## config.mk

```make
export PLATFORM = ihp-sg13g2
export DESIGN_NAME = fixed_point_addsub_pipe
export DESIGN_NICKNAME = d
export VERILOG_FILES = /design/src/rtl/fixed_point_addsub_pipe.sv
export SDC_FILE = /design/constraint.sdc
export NUM_CORES = 1
export LEC_CHECK = 0
export ABC_CLOCK_PERIOD_IN_PS = 1600
export BUFFER_PORTS_ARGS = -buffer_cell sg13g2_buf_2
export CORE_AREA = 18 18 196 199
export CTS_BUF_LIST = sg13g2_buf_8
export CTS_CLUSTER_DIAMETER = 30
export DETAILED_ROUTE_END_ITERATION = 16
export DIE_AREA = 0 0 214 217
export GPL_TIMING_DRIVEN = 0
export PLACE_DENSITY = 0.81
export SYNTH_ARGS = -nofsm -noshare
export SYNTH_HDL_FRONTEND = slang
export SYNTH_SLANG_ARGS = --single-unit
export TNS_END_PERCENT = 20
```

## constraint.sdc

```tcl
create_clock -name clk -period 1.6 [get_ports clk]
set_input_delay 0.08 -clock clk [delete_from_list [all_inputs] [get_ports clk]]
set_output_delay 0.08 -clock clk [all_outputs]
set_load 0.02 [all_outputs]
```

## src/rtl/fixed_point_addsub_pipe.sv

```systemverilog
// rtl/fixed_point_addsub_pipe.sv - carry-pipelined fixed-point add/subtract with overflow, saturation and valid/ready
module fixed_point_addsub_pipe #(
  parameter int N        = 32,
  parameter int CHUNK    = 8,
  parameter bit SIGNED   = 1'b1,
  parameter bit SATURATE = 1'b1
) (
  input  logic         clk,
  input  logic         rst_n,
  input  logic         in_valid,
  output logic         in_ready,
  input  logic [N-1:0] a,
  input  logic [N-1:0] b,
  input  logic         sub,
  input  logic         carry_in,
  output logic         out_valid,
  input  logic         out_ready,
  output logic [N-1:0] c,
  output logic         carry_out,
  output logic         overflow,
  output logic         saturated
);

  localparam int STAGES = N / CHUNK;
  localparam int OPS    = (STAGES > 1) ? STAGES - 1 : 1;
  localparam int L      = STAGES - 1;

  logic en;

  // Inter-stage registers; the last stage registers straight into the outputs.
  logic         v_q   [OPS];
  logic         sub_q [OPS];
  logic         cy_q  [OPS];
  logic [N-1:0] a_q   [OPS];
  logic [N-1:0] b_q   [OPS];
  logic [N-1:0] r_q   [OPS];

  logic         n_v   [STAGES];
  logic         n_sub [STAGES];
  logic         n_cy  [STAGES];
  logic [N-1:0] n_a   [STAGES];
  logic [N-1:0] n_b   [STAGES];
  logic [N-1:0] n_r   [STAGES];

  assign en       = !out_valid || out_ready;
  assign in_ready = en;

  for (genvar k = 0; k < STAGES; k++) begin : g_stage
    logic [N-1:0]   sa;
    logic [N-1:0]   sb;
    logic [N-1:0]   sr;
    logic           sv;
    logic           ssub;
    logic           scy;
    logic [CHUNK:0] sum;
    logic [N-1:0]   res;

    if (k == 0) begin : g_src
      // Subtraction is a + ~b + ~borrow_in; b is inverted once here and carried inverted.
      assign sv   = in_valid;
      assign ssub = sub;
      assign sa   = a;
      assign sb   = sub ? ~b : b;
      assign scy  = carry_in ^ sub;
      assign sr   = '0;
    end else begin : g_src
      assign sv   = v_q[k-1];
      assign ssub = sub_q[k-1];
      assign sa   = a_q[k-1];
      assign sb   = b_q[k-1];
      assign scy  = cy_q[k-1];
      assign sr   = r_q[k-1];
    end

    assign sum = {1'b0, sa[k*CHUNK +: CHUNK]} + {1'b0, sb[k*CHUNK +: CHUNK]}
               + {{CHUNK{1'b0}}, scy};

    always_comb begin
      res = sr;
      res[k*CHUNK +: CHUNK] = sum[CHUNK-1:0];
    end

    assign n_v[k]   = sv;
    assign n_sub[k] = ssub;
    assign n_cy[k]  = sum[CHUNK];
    assign n_a[k]   = sa;
    assign n_b[k]   = sb;
    assign n_r[k]   = res;
  end

  always_ff @(posedge clk or negedge rst_n) begin
    if (!rst_n) begin
      for (int k = 0; k < OPS; k++) begin
        v_q[k]   <= 1'b0;
        sub_q[k] <= 1'b0;
        cy_q[k]  <= 1'b0;
        a_q[k]   <= '0;
        b_q[k]   <= '0;
        r_q[k]   <= '0;
      end
    end else if (en) begin
      for (int k = 0; k < STAGES - 1; k++) begin
        v_q[k]   <= n_v[k];
        sub_q[k] <= n_sub[k];
        cy_q[k]  <= n_cy[k];
        a_q[k]   <= n_a[k];
        b_q[k]   <= n_b[k];
        r_q[k]   <= n_r[k];
      end
    end
  end

  logic         carry_flag;
  logic         sign_a;
  logic         sign_b;
  logic         sign_r;
  logic         ovf;
  logic         sat_fire;
  logic [N-1:0] sat_val;
  logic [N-1:0] c_next;

  // Raw adder carry is inverted for subtract to report a borrow.
  assign carry_flag = n_cy[L] ^ n_sub[L];
  assign sign_a     = n_a[L][N-1];
  assign sign_b     = n_b[L][N-1];
  assign sign_r     = n_r[L][N-1];

  always_comb begin
    ovf     = 1'b0;
    sat_val = '0;
    if (SIGNED) begin
      ovf     = (sign_a == sign_b) && (sign_r != sign_a);
      sat_val = sign_a ? {1'b1, {(N-1){1'b0}}} : {1'b0, {(N-1){1'b1}}};
    end else begin
      ovf     = carry_flag;
      sat_val = n_sub[L] ? '0 : '1;
    end
    sat_fire = SATURATE && ovf;
    c_next   = sat_fire ? sat_val : n_r[L];
  end

  always_ff @(posedge clk or negedge rst_n) begin
    if (!rst_n) begin
      out_valid <= 1'b0;
      c         <= '0;
      carry_out <= 1'b0;
      overflow  <= 1'b0;
      saturated <= 1'b0;
    end else if (en) begin
      out_valid <= n_v[L];
      if (n_v[L]) begin
        c         <= c_next;
        carry_out <= carry_flag;
        overflow  <= ovf;
        saturated <= sat_fire;
      end
    end
  end

endmodule

```

## ihp-sg13g2_excerpts/config.mk

```make
# Some lines of ihp-sg13g2/config.mk
# A value set with ?= is a default, which the design's own settings replace.
export DONT_USE_CELLS += \
sg13g2_lgcp_1 \
sg13g2_sighold \
sg13g2_slgcp_1 \
sg13g2_dfrbp_2
export MIN_ROUTING_LAYER    ?= Metal2
export MAX_ROUTING_LAYER    ?= Metal5
```

## ihp-sg13g2_excerpts/tech.lef

```lef
# Some lines of ihp-sg13g2/lef/sg13g2_tech.lef
LAYER Metal2
  TYPE ROUTING ;
  DIRECTION VERTICAL ;
  PITCH 0.48 ;
  WIDTH 0.20 ;
END Metal2
LAYER Metal3
  TYPE ROUTING ;
  DIRECTION HORIZONTAL ;
  PITCH 0.42 ;
  WIDTH 0.20 ;
END Metal3
LAYER Metal4
  TYPE ROUTING ;
  DIRECTION VERTICAL ;
  PITCH 0.48 ;
  WIDTH 0.20 ;
END Metal4
LAYER Metal5
  TYPE ROUTING ;
  DIRECTION HORIZONTAL ;
  PITCH 0.42 ;
  WIDTH 0.20 ;
END Metal5
# Some lines of ihp-sg13g2/lef/sg13g2_stdcell.lef
SITE CoreSite
  CLASS CORE ;
  SIZE 0.48 BY 3.78 ;
END CoreSite
```

## ihp-sg13g2_excerpts/setRC.tcl

```tcl
# Some lines of ihp-sg13g2/setRC.tcl
# kohm/um and pF/um, for estimates until the routed wires are extracted.
set_layer_rc -layer Metal2 -resistance 2.53519E-03 -capacitance 1.69121E-04
set_layer_rc -layer Metal3 -resistance 1.54329E-03 -capacitance 1.82832E-04
set_layer_rc -layer Metal4 -resistance 6.31424E-04 -capacitance 1.66454E-04
set_layer_rc -layer Metal5 -resistance 6.84051E-04 -capacitance 8.57431E-05
set_wire_rc -signal -resistance 2.07259E-03 -capacitance 1.73072E-04
set_wire_rc -clock -resistance 2.48603E-03 -capacitance 1.44812E-04
```

## ihp-sg13g2_excerpts/cells.lib

```liberty
/* An excerpt, not the whole library; the values are those that the flow read. It holds, for a
   selection of cell families, the type with the most total area after synthesis. Some cells of the
   worst setup path after synthesis are included. Delay tables are given for some arcs of that path.
   Other cells, attributes and tables are omitted. */
/* ihp-sg13g2/lib/sg13g2_stdcell_typ_1p20V_25C.lib */
library (sg13g2_stdcell_typ_1p20V_25C) {
  delay_model : table_lookup;
  capacitive_load_unit (1,pf);
  leakage_power_unit : "1pW";
  time_unit : "1ns";
  voltage_unit : "1V";
  nom_temperature : 25;
  nom_voltage : 1.2;
  operating_conditions (sg13g2_stdcell_typ_1p20V_25C) {
    process : 1;
    temperature : 25;
    voltage : 1.2;
  }
  lu_table_template (TIMING_DELAY_7x7ds1) {
    variable_1 : input_net_transition;
    variable_2 : total_output_net_capacitance;
  }
  cell (sg13g2_a21oi_1) {
    area : 9.072;
    pin (Y) {
      direction : "output";
      function : "!((A1*A2)+B1)";
      timing () {
        related_pin : "A2";
        timing_sense : negative_unate;
        timing_type : combinational;
        cell_rise (TIMING_DELAY_7x7ds1) {
          index_1 ("0.0186, 0.0966, 0.174, 0.3294, 0.6408, 1.263, 2.5074");
          index_2 ("0.001, 0.0234, 0.039, 0.0648, 0.108, 0.18, 0.3");
          values ( \
            "0.0549455, 0.186451, 0.276798, 0.42621, 0.675843, 1.09195, 1.7847", \
            "0.0831245, 0.219637, 0.310125, 0.459486, 0.709508, 1.12567, 1.81979", \
            "0.100136, 0.247476, 0.338835, 0.488364, 0.738427, 1.15533, 1.84734", \
            "0.12236, 0.296557, 0.393826, 0.546295, 0.796906, 1.21322, 1.90683", \
            "0.149599, 0.375366, 0.487611, 0.654506, 0.914106, 1.33362, 2.02739", \
            "0.180584, 0.486707, 0.627909, 0.826543, 1.11728, 1.56075, 2.26428", \
            "0.221985, 0.635455, 0.826465, 1.08257, 1.43728, 1.94731, 2.70578" \
          );
        }
      }
    }
    pin (A1) {
      direction : "input";
      capacitance : 0.00301392;
    }
    pin (A2) {
      direction : "input";
      capacitance : 0.00304949;
    }
    pin (B1) {
      direction : "input";
      capacitance : 0.00287829;
    }
  }
  cell (sg13g2_dfrbpq_1) {
    area : 48.9888;
    cell_leakage_power : 510.516;
    pin (Q) {
      direction : "output";
      function : "IQ";
      timing () {
        related_pin : "CLK";
        timing_sense : non_unate;
        timing_type : rising_edge;
        cell_rise (TIMING_DELAY_7x7ds1) {
          index_1 ("0.0186, 0.0966, 0.174, 0.3294, 0.6408, 1.263, 2.5074");
          index_2 ("0.001, 0.0234, 0.039, 0.0648, 0.108, 0.18, 0.3");
          values ( \
            "0.156312, 0.221556, 0.264872, 0.336742, 0.456284, 0.655461, 0.98727", \
            "0.193883, 0.259702, 0.303134, 0.374646, 0.494267, 0.693571, 1.02603", \
            "0.219552, 0.28525, 0.328671, 0.400172, 0.519756, 0.718981, 1.05283", \
            "0.258003, 0.323679, 0.367198, 0.438686, 0.558207, 0.75734, 1.0894", \
            "0.313349, 0.378983, 0.422406, 0.494019, 0.613563, 0.812697, 1.14462", \
            "0.389671, 0.455303, 0.498808, 0.570266, 0.689911, 0.889149, 1.22102", \
            "0.492522, 0.55849, 0.601935, 0.673454, 0.793027, 0.992345, 1.32417" \
          );
        }
      }
    }
    pin (CLK) {
      direction : "input";
      capacitance : 0.00276968;
    }
    pin (D) {
      direction : "input";
      capacitance : 0.00141962;
    }
    pin (RESET_B) {
      direction : "input";
      capacitance : 0.00508666;
    }
    ff (IQ,IQN) {
      clear : "RESET_B'";
      clocked_on : "CLK";
      next_state : "D";
    }
  }
  cell (sg13g2_mux2_1) {
    area : 18.144;
    cell_leakage_power : 246.339;
    pin (X) {
      direction : "output";
      function : "(!S*A0)+(S*A1)";
    }
    pin (A0) {
      direction : "input";
      capacitance : 0.00278055;
    }
    pin (A1) {
      direction : "input";
      capacitance : 0.00288461;
    }
    pin (S) {
      direction : "input";
      capacitance : 0.00505031;
    }
  }
  cell (sg13g2_o21ai_1) {
    area : 9.072;
    cell_leakage_power : 126.64;
    pin (Y) {
      direction : "output";
      function : "!((A1+A2)*B1)";
      timing () {
        related_pin : "A1";
        timing_sense : negative_unate;
        timing_type : combinational;
        cell_fall (TIMING_DELAY_7x7ds1) {
          index_1 ("0.0186, 0.0966, 0.174, 0.3294, 0.6408, 1.263, 2.5074");
          index_2 ("0.001, 0.0234, 0.039, 0.0648, 0.108, 0.18, 0.3");
          values ( \
            "0.0463427, 0.141384, 0.206096, 0.312835, 0.491527, 0.788969, 1.28459", \
            "0.0732122, 0.176555, 0.241735, 0.348663, 0.527427, 0.824863, 1.32033", \
            "0.089886, 0.206298, 0.274053, 0.382101, 0.560917, 0.858647, 1.35448", \
            "0.11147, 0.254549, 0.329951, 0.444608, 0.626838, 0.925009, 1.42063", \
            "0.137592, 0.328458, 0.419869, 0.550991, 0.749079, 1.05726, 1.55546", \
            "0.166737, 0.433131, 0.552685, 0.716619, 0.949946, 1.29328, 1.81636", \
            "0.199399, 0.565233, 0.732938, 0.954609, 1.25187, 1.66783, 2.264" \
          );
        }
      }
    }
    pin (A1) {
      direction : "input";
      capacitance : 0.00337155;
    }
    pin (A2) {
      direction : "input";
      capacitance : 0.0033406;
    }
    pin (B1) {
      direction : "input";
      capacitance : 0.00320963;
    }
  }
  cell (sg13g2_xnor2_1) {
    area : 14.5152;
    cell_leakage_power : 194.767;
    pin (Y) {
      direction : "output";
      function : "!(A^B)";
    }
    pin (A) {
      direction : "input";
      capacitance : 0.00562179;
    }
    pin (B) {
      direction : "input";
      capacitance : 0.00508831;
    }
  }
}
```

# --- Use of the excerpt's cells after synthesis ---
synth_cell_usage:
  columns: ["cell", "count", "area_um2"]
  rows:
  - ["dfrbpq_1", 188, 9209.9]
  - ["o21ai_1", 186, 1687.4]
  - ["mux2_1", 76, 1378.9]
  - ["xnor2_1", 74, 1074.1]
  - ["a21oi_1", 36, 326.6]
  - ["types not in the excerpt (28)", 399, 3543.1]
  - ["total", 959, 17220.0]

# --- Cell delays on the worst setup path before layout ---
# OpenSTA, ideal clock, no wires.
synth_launch:
  path_type: "flip-flop to flip-flop"
  launch_clk_at_ns: 0.0000
synth_path_arcs:
  columns: ["cell", "arc", "edges", "in_slew_ns", "fanout", "load_cap_pF", "arc_delay_ns"]
  rows:
  - ["dfrbpq_1", "CLK -> Q", "rise -> rise", 0.0000, 4, 0.0149, 0.1877]
  - ["o21ai_1", "A1 -> Y", "rise -> fall", 0.0704, 2, 0.0059, 0.0860]
  - ["a21oi_1", "A2 -> Y", "fall -> rise", 0.0587, 5, 0.0164, 0.1618]
  - ["o21ai_1", "A1 -> Y", "rise -> fall", 0.1623, 2, 0.0056, 0.1109]
  - ["o21ai_1", "B1 -> Y", "fall -> rise", 0.0681, 1, 0.0027, 0.0480]
  - ["buf_2", "A -> X", "rise -> rise", 0.0653, 5, 0.0175, 0.1040]
  - ["and3_1", "B -> X", "rise -> rise", 0.0486, 1, 0.0027, 0.1165]
  - ["buf_2", "A -> X", "rise -> rise", 0.0330, 7, 0.0229, 0.0966]
  - ["buf_2", "A -> X", "rise -> rise", 0.0580, 10, 0.0353, 0.1278]
  - ["o21ai_1", "A2 -> Y", "rise -> fall", 0.0823, 1, 0.0032, 0.0683]
  - ["o21ai_1", "A2 -> Y", "fall -> rise", 0.0420, 1, 0.0014, 0.0702]
synth_path_end:
  t_arrival_ns: 1.1779
  t_required_ns: 1.4717
  path_slack_ns: 0.2938

==> results.sh <==
export IMPL_diodes=0
export IMPL_yosys_area_top_type="dfrbpq_1"
export IMPL_synth_nets=1029
export IMPL_fin_util_pct=65.9
export IMPL_synth_compound_area_share_pct=13.7
export IMPL_place_ws_ns=-0.452
export IMPL_synth_seq_cells=188
export IMPL_ys_top_cells_by_count="dfrbpq_1, o21ai_1, nand2_1"
export IMPL_synth_xor_area_share_pct=7.59
export IMPL_ir_worst_vdd_mv=13.3
export IMPL_initial_core_util_pct=54.6
export IMPL_synth_top_area_share_pct=53.5
export IMPL_cts_tree="done"
export IMPL_rows=47
export IMPL_hold_path_class="in2reg"
export IMPL_drt_first_iter_violations=411
export IMPL_stdcell_count=1244
export IMPL_netlist_instances=959
export IMPL_syn2layout_area_growth_pct=20.8
export IMPL_ant_nets=0
export IMPL_outcome="complete, but fails checks"
export IMPL_dpl_hpwl_microns=26000
export IMPL_dr_pass1_iters=5
export IMPL_fp_dieH_microns=217
export IMPL_core_area_sq_um=31600
export IMPL_synthMuxAreaShare_pct=8.34
export IMPL_nFillCells=1452
export IMPL_tapCellCount=0
export IMPL_fin_crit_ns=1.52
export IMPL_critical_path_class="reg2reg"
export IMPL_die_w_microns=214
export IMPL_synth_comb_area_leader="compound AO/OA/AOI/OAI gates"
export IMPL_via_per_inst=6.18
export IMPL_power_leakage_nw=839
export IMPL_htreeDepth=5
export IMPL_worst_pin_slew_ns=0.379
export IMPL_period_share_pct=95.2
export IMPL_yosys_cell_count_top_type="dfrbpq_1"
export IMPL_dieArea_sq_um=46400
export IMPL_crit_fanout=8
export IMPL_relSlewSlack_pct=84.9
export IMPL_cp_start_kind="flip-flop"
export IMPL_grtUsageTotal_pct=9.82
export IMPL_dp_cells=1141
export IMPL_vias=7688
export IMPL_final_max_slew_viol_count=0
export IMPL_synth_cell_types=33
export IMPL_clock_path_buffers=3
export IMPL_nets=1312
export IMPL_postLayoutCellArea_sq_um=20800
export IMPL_setup_viol=0
export IMPL_clock_skew_ns=0.00652
export IMPL_synthSimpleGateAreaFrac_pct=10.9
export IMPL_wl_per_cell_microns=27.9
export IMPL_p_per_area_nw_per_um2=955
export IMPL_rsz0062_at_grt="true"
export IMPL_post_synth_cell_area_avg_sq_um=18.0
export IMPL_pin_count=107
export IMPL_place_area_sq_um=18700
export IMPL_ys_seq_area_share_pct=53.5
export IMPL_yosys_top_cells_area="dfrbpq_1, o21ai_1, mux2_1"
export IMPL_grt_overflow_total=0
export IMPL_grt_max_degree=17
export IMPL_drv_fanout=1
export IMPL_cp_data_required_time_ns=1.79
export IMPL_antenna_found_initial=0
export IMPL_layout_drive_gt1_share_pct=16.3
export IMPL_numCtsBuffers=49
export IMPL_setup_ws_ns=0.0766
export IMPL_drcViolationCount=0
export IMPL_first_global_vias=7712
export IMPL_clk_pin_slew_ns=0.03
export IMPL_fmax_mhz=656
export IMPL_gp_congestion=0.511
export IMPL_clock_sinks=188
export IMPL_fin_hold_ws_ns=0.0174
export IMPL_io_buffers=97
export IMPL_hold_viol_final=0
export IMPL_arrival_ns=1.71
export IMPL_violations="fanout limit"
export IMPL_clock_latency_ns=0.31
export IMPL_wirelength_microns=34700
export IMPL_synthFlopType="dfrbpq_1"
export IMPL_rrSetupSlack_ns=0.08
export IMPL_end_kind="flip-flop"
export IMPL_grt_pass1_wl_microns=53000
export IMPL_drv_cap=0
export IMPL_synth_area_sq_um=17200
export IMPL_yosysWarningCount=1
export IMPL_ctsRootBufferMaster="buf_8"
## cell type report
class	count	area, sq um	area share [%]
sequential	188	9220	44.4
buffer	67	767	3.69
multi-input combinational	652	6990	33.6
timing repair buffer	233	2360	11.3
clock inverter	4	21.8	0.105
inverter	51	279	1.34
clock buffer	49	1160	5.56
## kinds of logic (layout without fill, tap and decap cells)
family                 after synthesis  in the layout
buffers and inverters              119            404
multiplexers                        78             78
XOR/XNOR                            90             90
flip-flops                         188            188
AO/OA/AOI/OAI                      249            249
AND/OR/NAND/NOR                    235            235
## report_power, final
part / internal (W) / switching [W] / total, W
combinational: 0.00283 / 0.00346 / 0.00628
sequential: 0.00915 / 0.000884 / 0.0100
clock: 0.00225 / 0.00130 / 0.00355
## layout by cell type (no fill, tap or decap), types with 6 or more instances in the layout
| master | count |
|---|---|
| dlygate4sd3_1 | 44 |
| buf_4 | 6 |
| inv_1 | 54 |
| and2_1 | 8 |
| nand2_1 | 128 |
| buf_2 | 116 |
| dfrbpq_1 | 181 |
| nor3_1 | 20 |
| a221oi_1 | 7 |
| buf_1 | 120 |
| nand2b_1 | 12 |
| nor2_1 | 30 |
| xnor2_1 | 74 |
| mux2_1 | 76 |
| buf_8 | 60 |
| nand3_1 | 18 |
| a22oi_1 | 12 |
| dfrbpq_2 | 7 |
| a21oi_1 | 34 |
| o21ai_1 | 186 |
| xor2_1 | 16 |
## critical path: stages (launching register included)
cell and delay [ns]:
dfrbpq_2 0.21, o21ai_1 0.15, a21oi_2 0.12, o21ai_1 0.14
o21ai_1 0.08, buf_2 0.11, a21oi_2 0.12, buf_2 0.12
buf_4 0.12, o21ai_1 0.08, a22oi_1 0.10, inv_1 0.05
## timing repair
item	in CTS	in global routing
setup buffers	0	6
resized for setup	14	25
hold buffers	43	1
cloned	0	0
pin swaps	0	5
hold endpoints to repair	43	1
setup endpoints to repair	84	91
## worst paths after layout
path | depth (start not counted) | to | start
max in group asynchronous | 6 | g_stage[2].sr[1] | rst_n
min reg2reg | 2 | c[0] | c[0]
max | 11 | c[28] | g_stage[3].sb[24]
max reg2reg | 11 | c[28] | g_stage[3].sb[24]
min | 3 | g_stage[1].sb[29] | b[29]
min in group asynchronous | 3 | g_stage[1].sr[6] | rst_n
## sequential cells by signal, summed over array words and instances, names as in the netlist
| name | flops |
|---|---|
| g_stage.sa | 48 |
| g_stage.sb | 48 |
| g_stage.sr | 48 |
| c | 32 |
| g_stage.scy | 3 |
| g_stage.ssub | 3 |
| g_stage.sv | 3 |
| carry_out | 1 |
| out_valid | 1 |
| saturated | 1 |
## stage by stage
| step | power, W | setup TNS, ns |
|---|---|---|
| 2_1_floorplan | 0.0140 | 0 |
| 3_3_place_gp | 0.0154 | -163.64 |
| 3_5_place_dp | 0.0159 | -11.59 |
| 4_1_cts | 0.0196 | 0 |
| 5_1_grt | 0.0209 | -0.0694 |
| 6_report | 0.0199 | 0 |
## routing by layer
metal | routed length, microns | vias up | GRT usage, % | share of wire [%]
Metal1 | - | 3976 | - | -
Metal2 | 18100 | 3485 | 24.5 | 52
Metal3 | 14900 | 222 | 15.2 | 43
Metal4 | 1650 | 5 | 0.531 | 4.8
Metal5 | 38 | - | 0 | 0.11
Note: power is estimated with default switching activity, not from simulation.
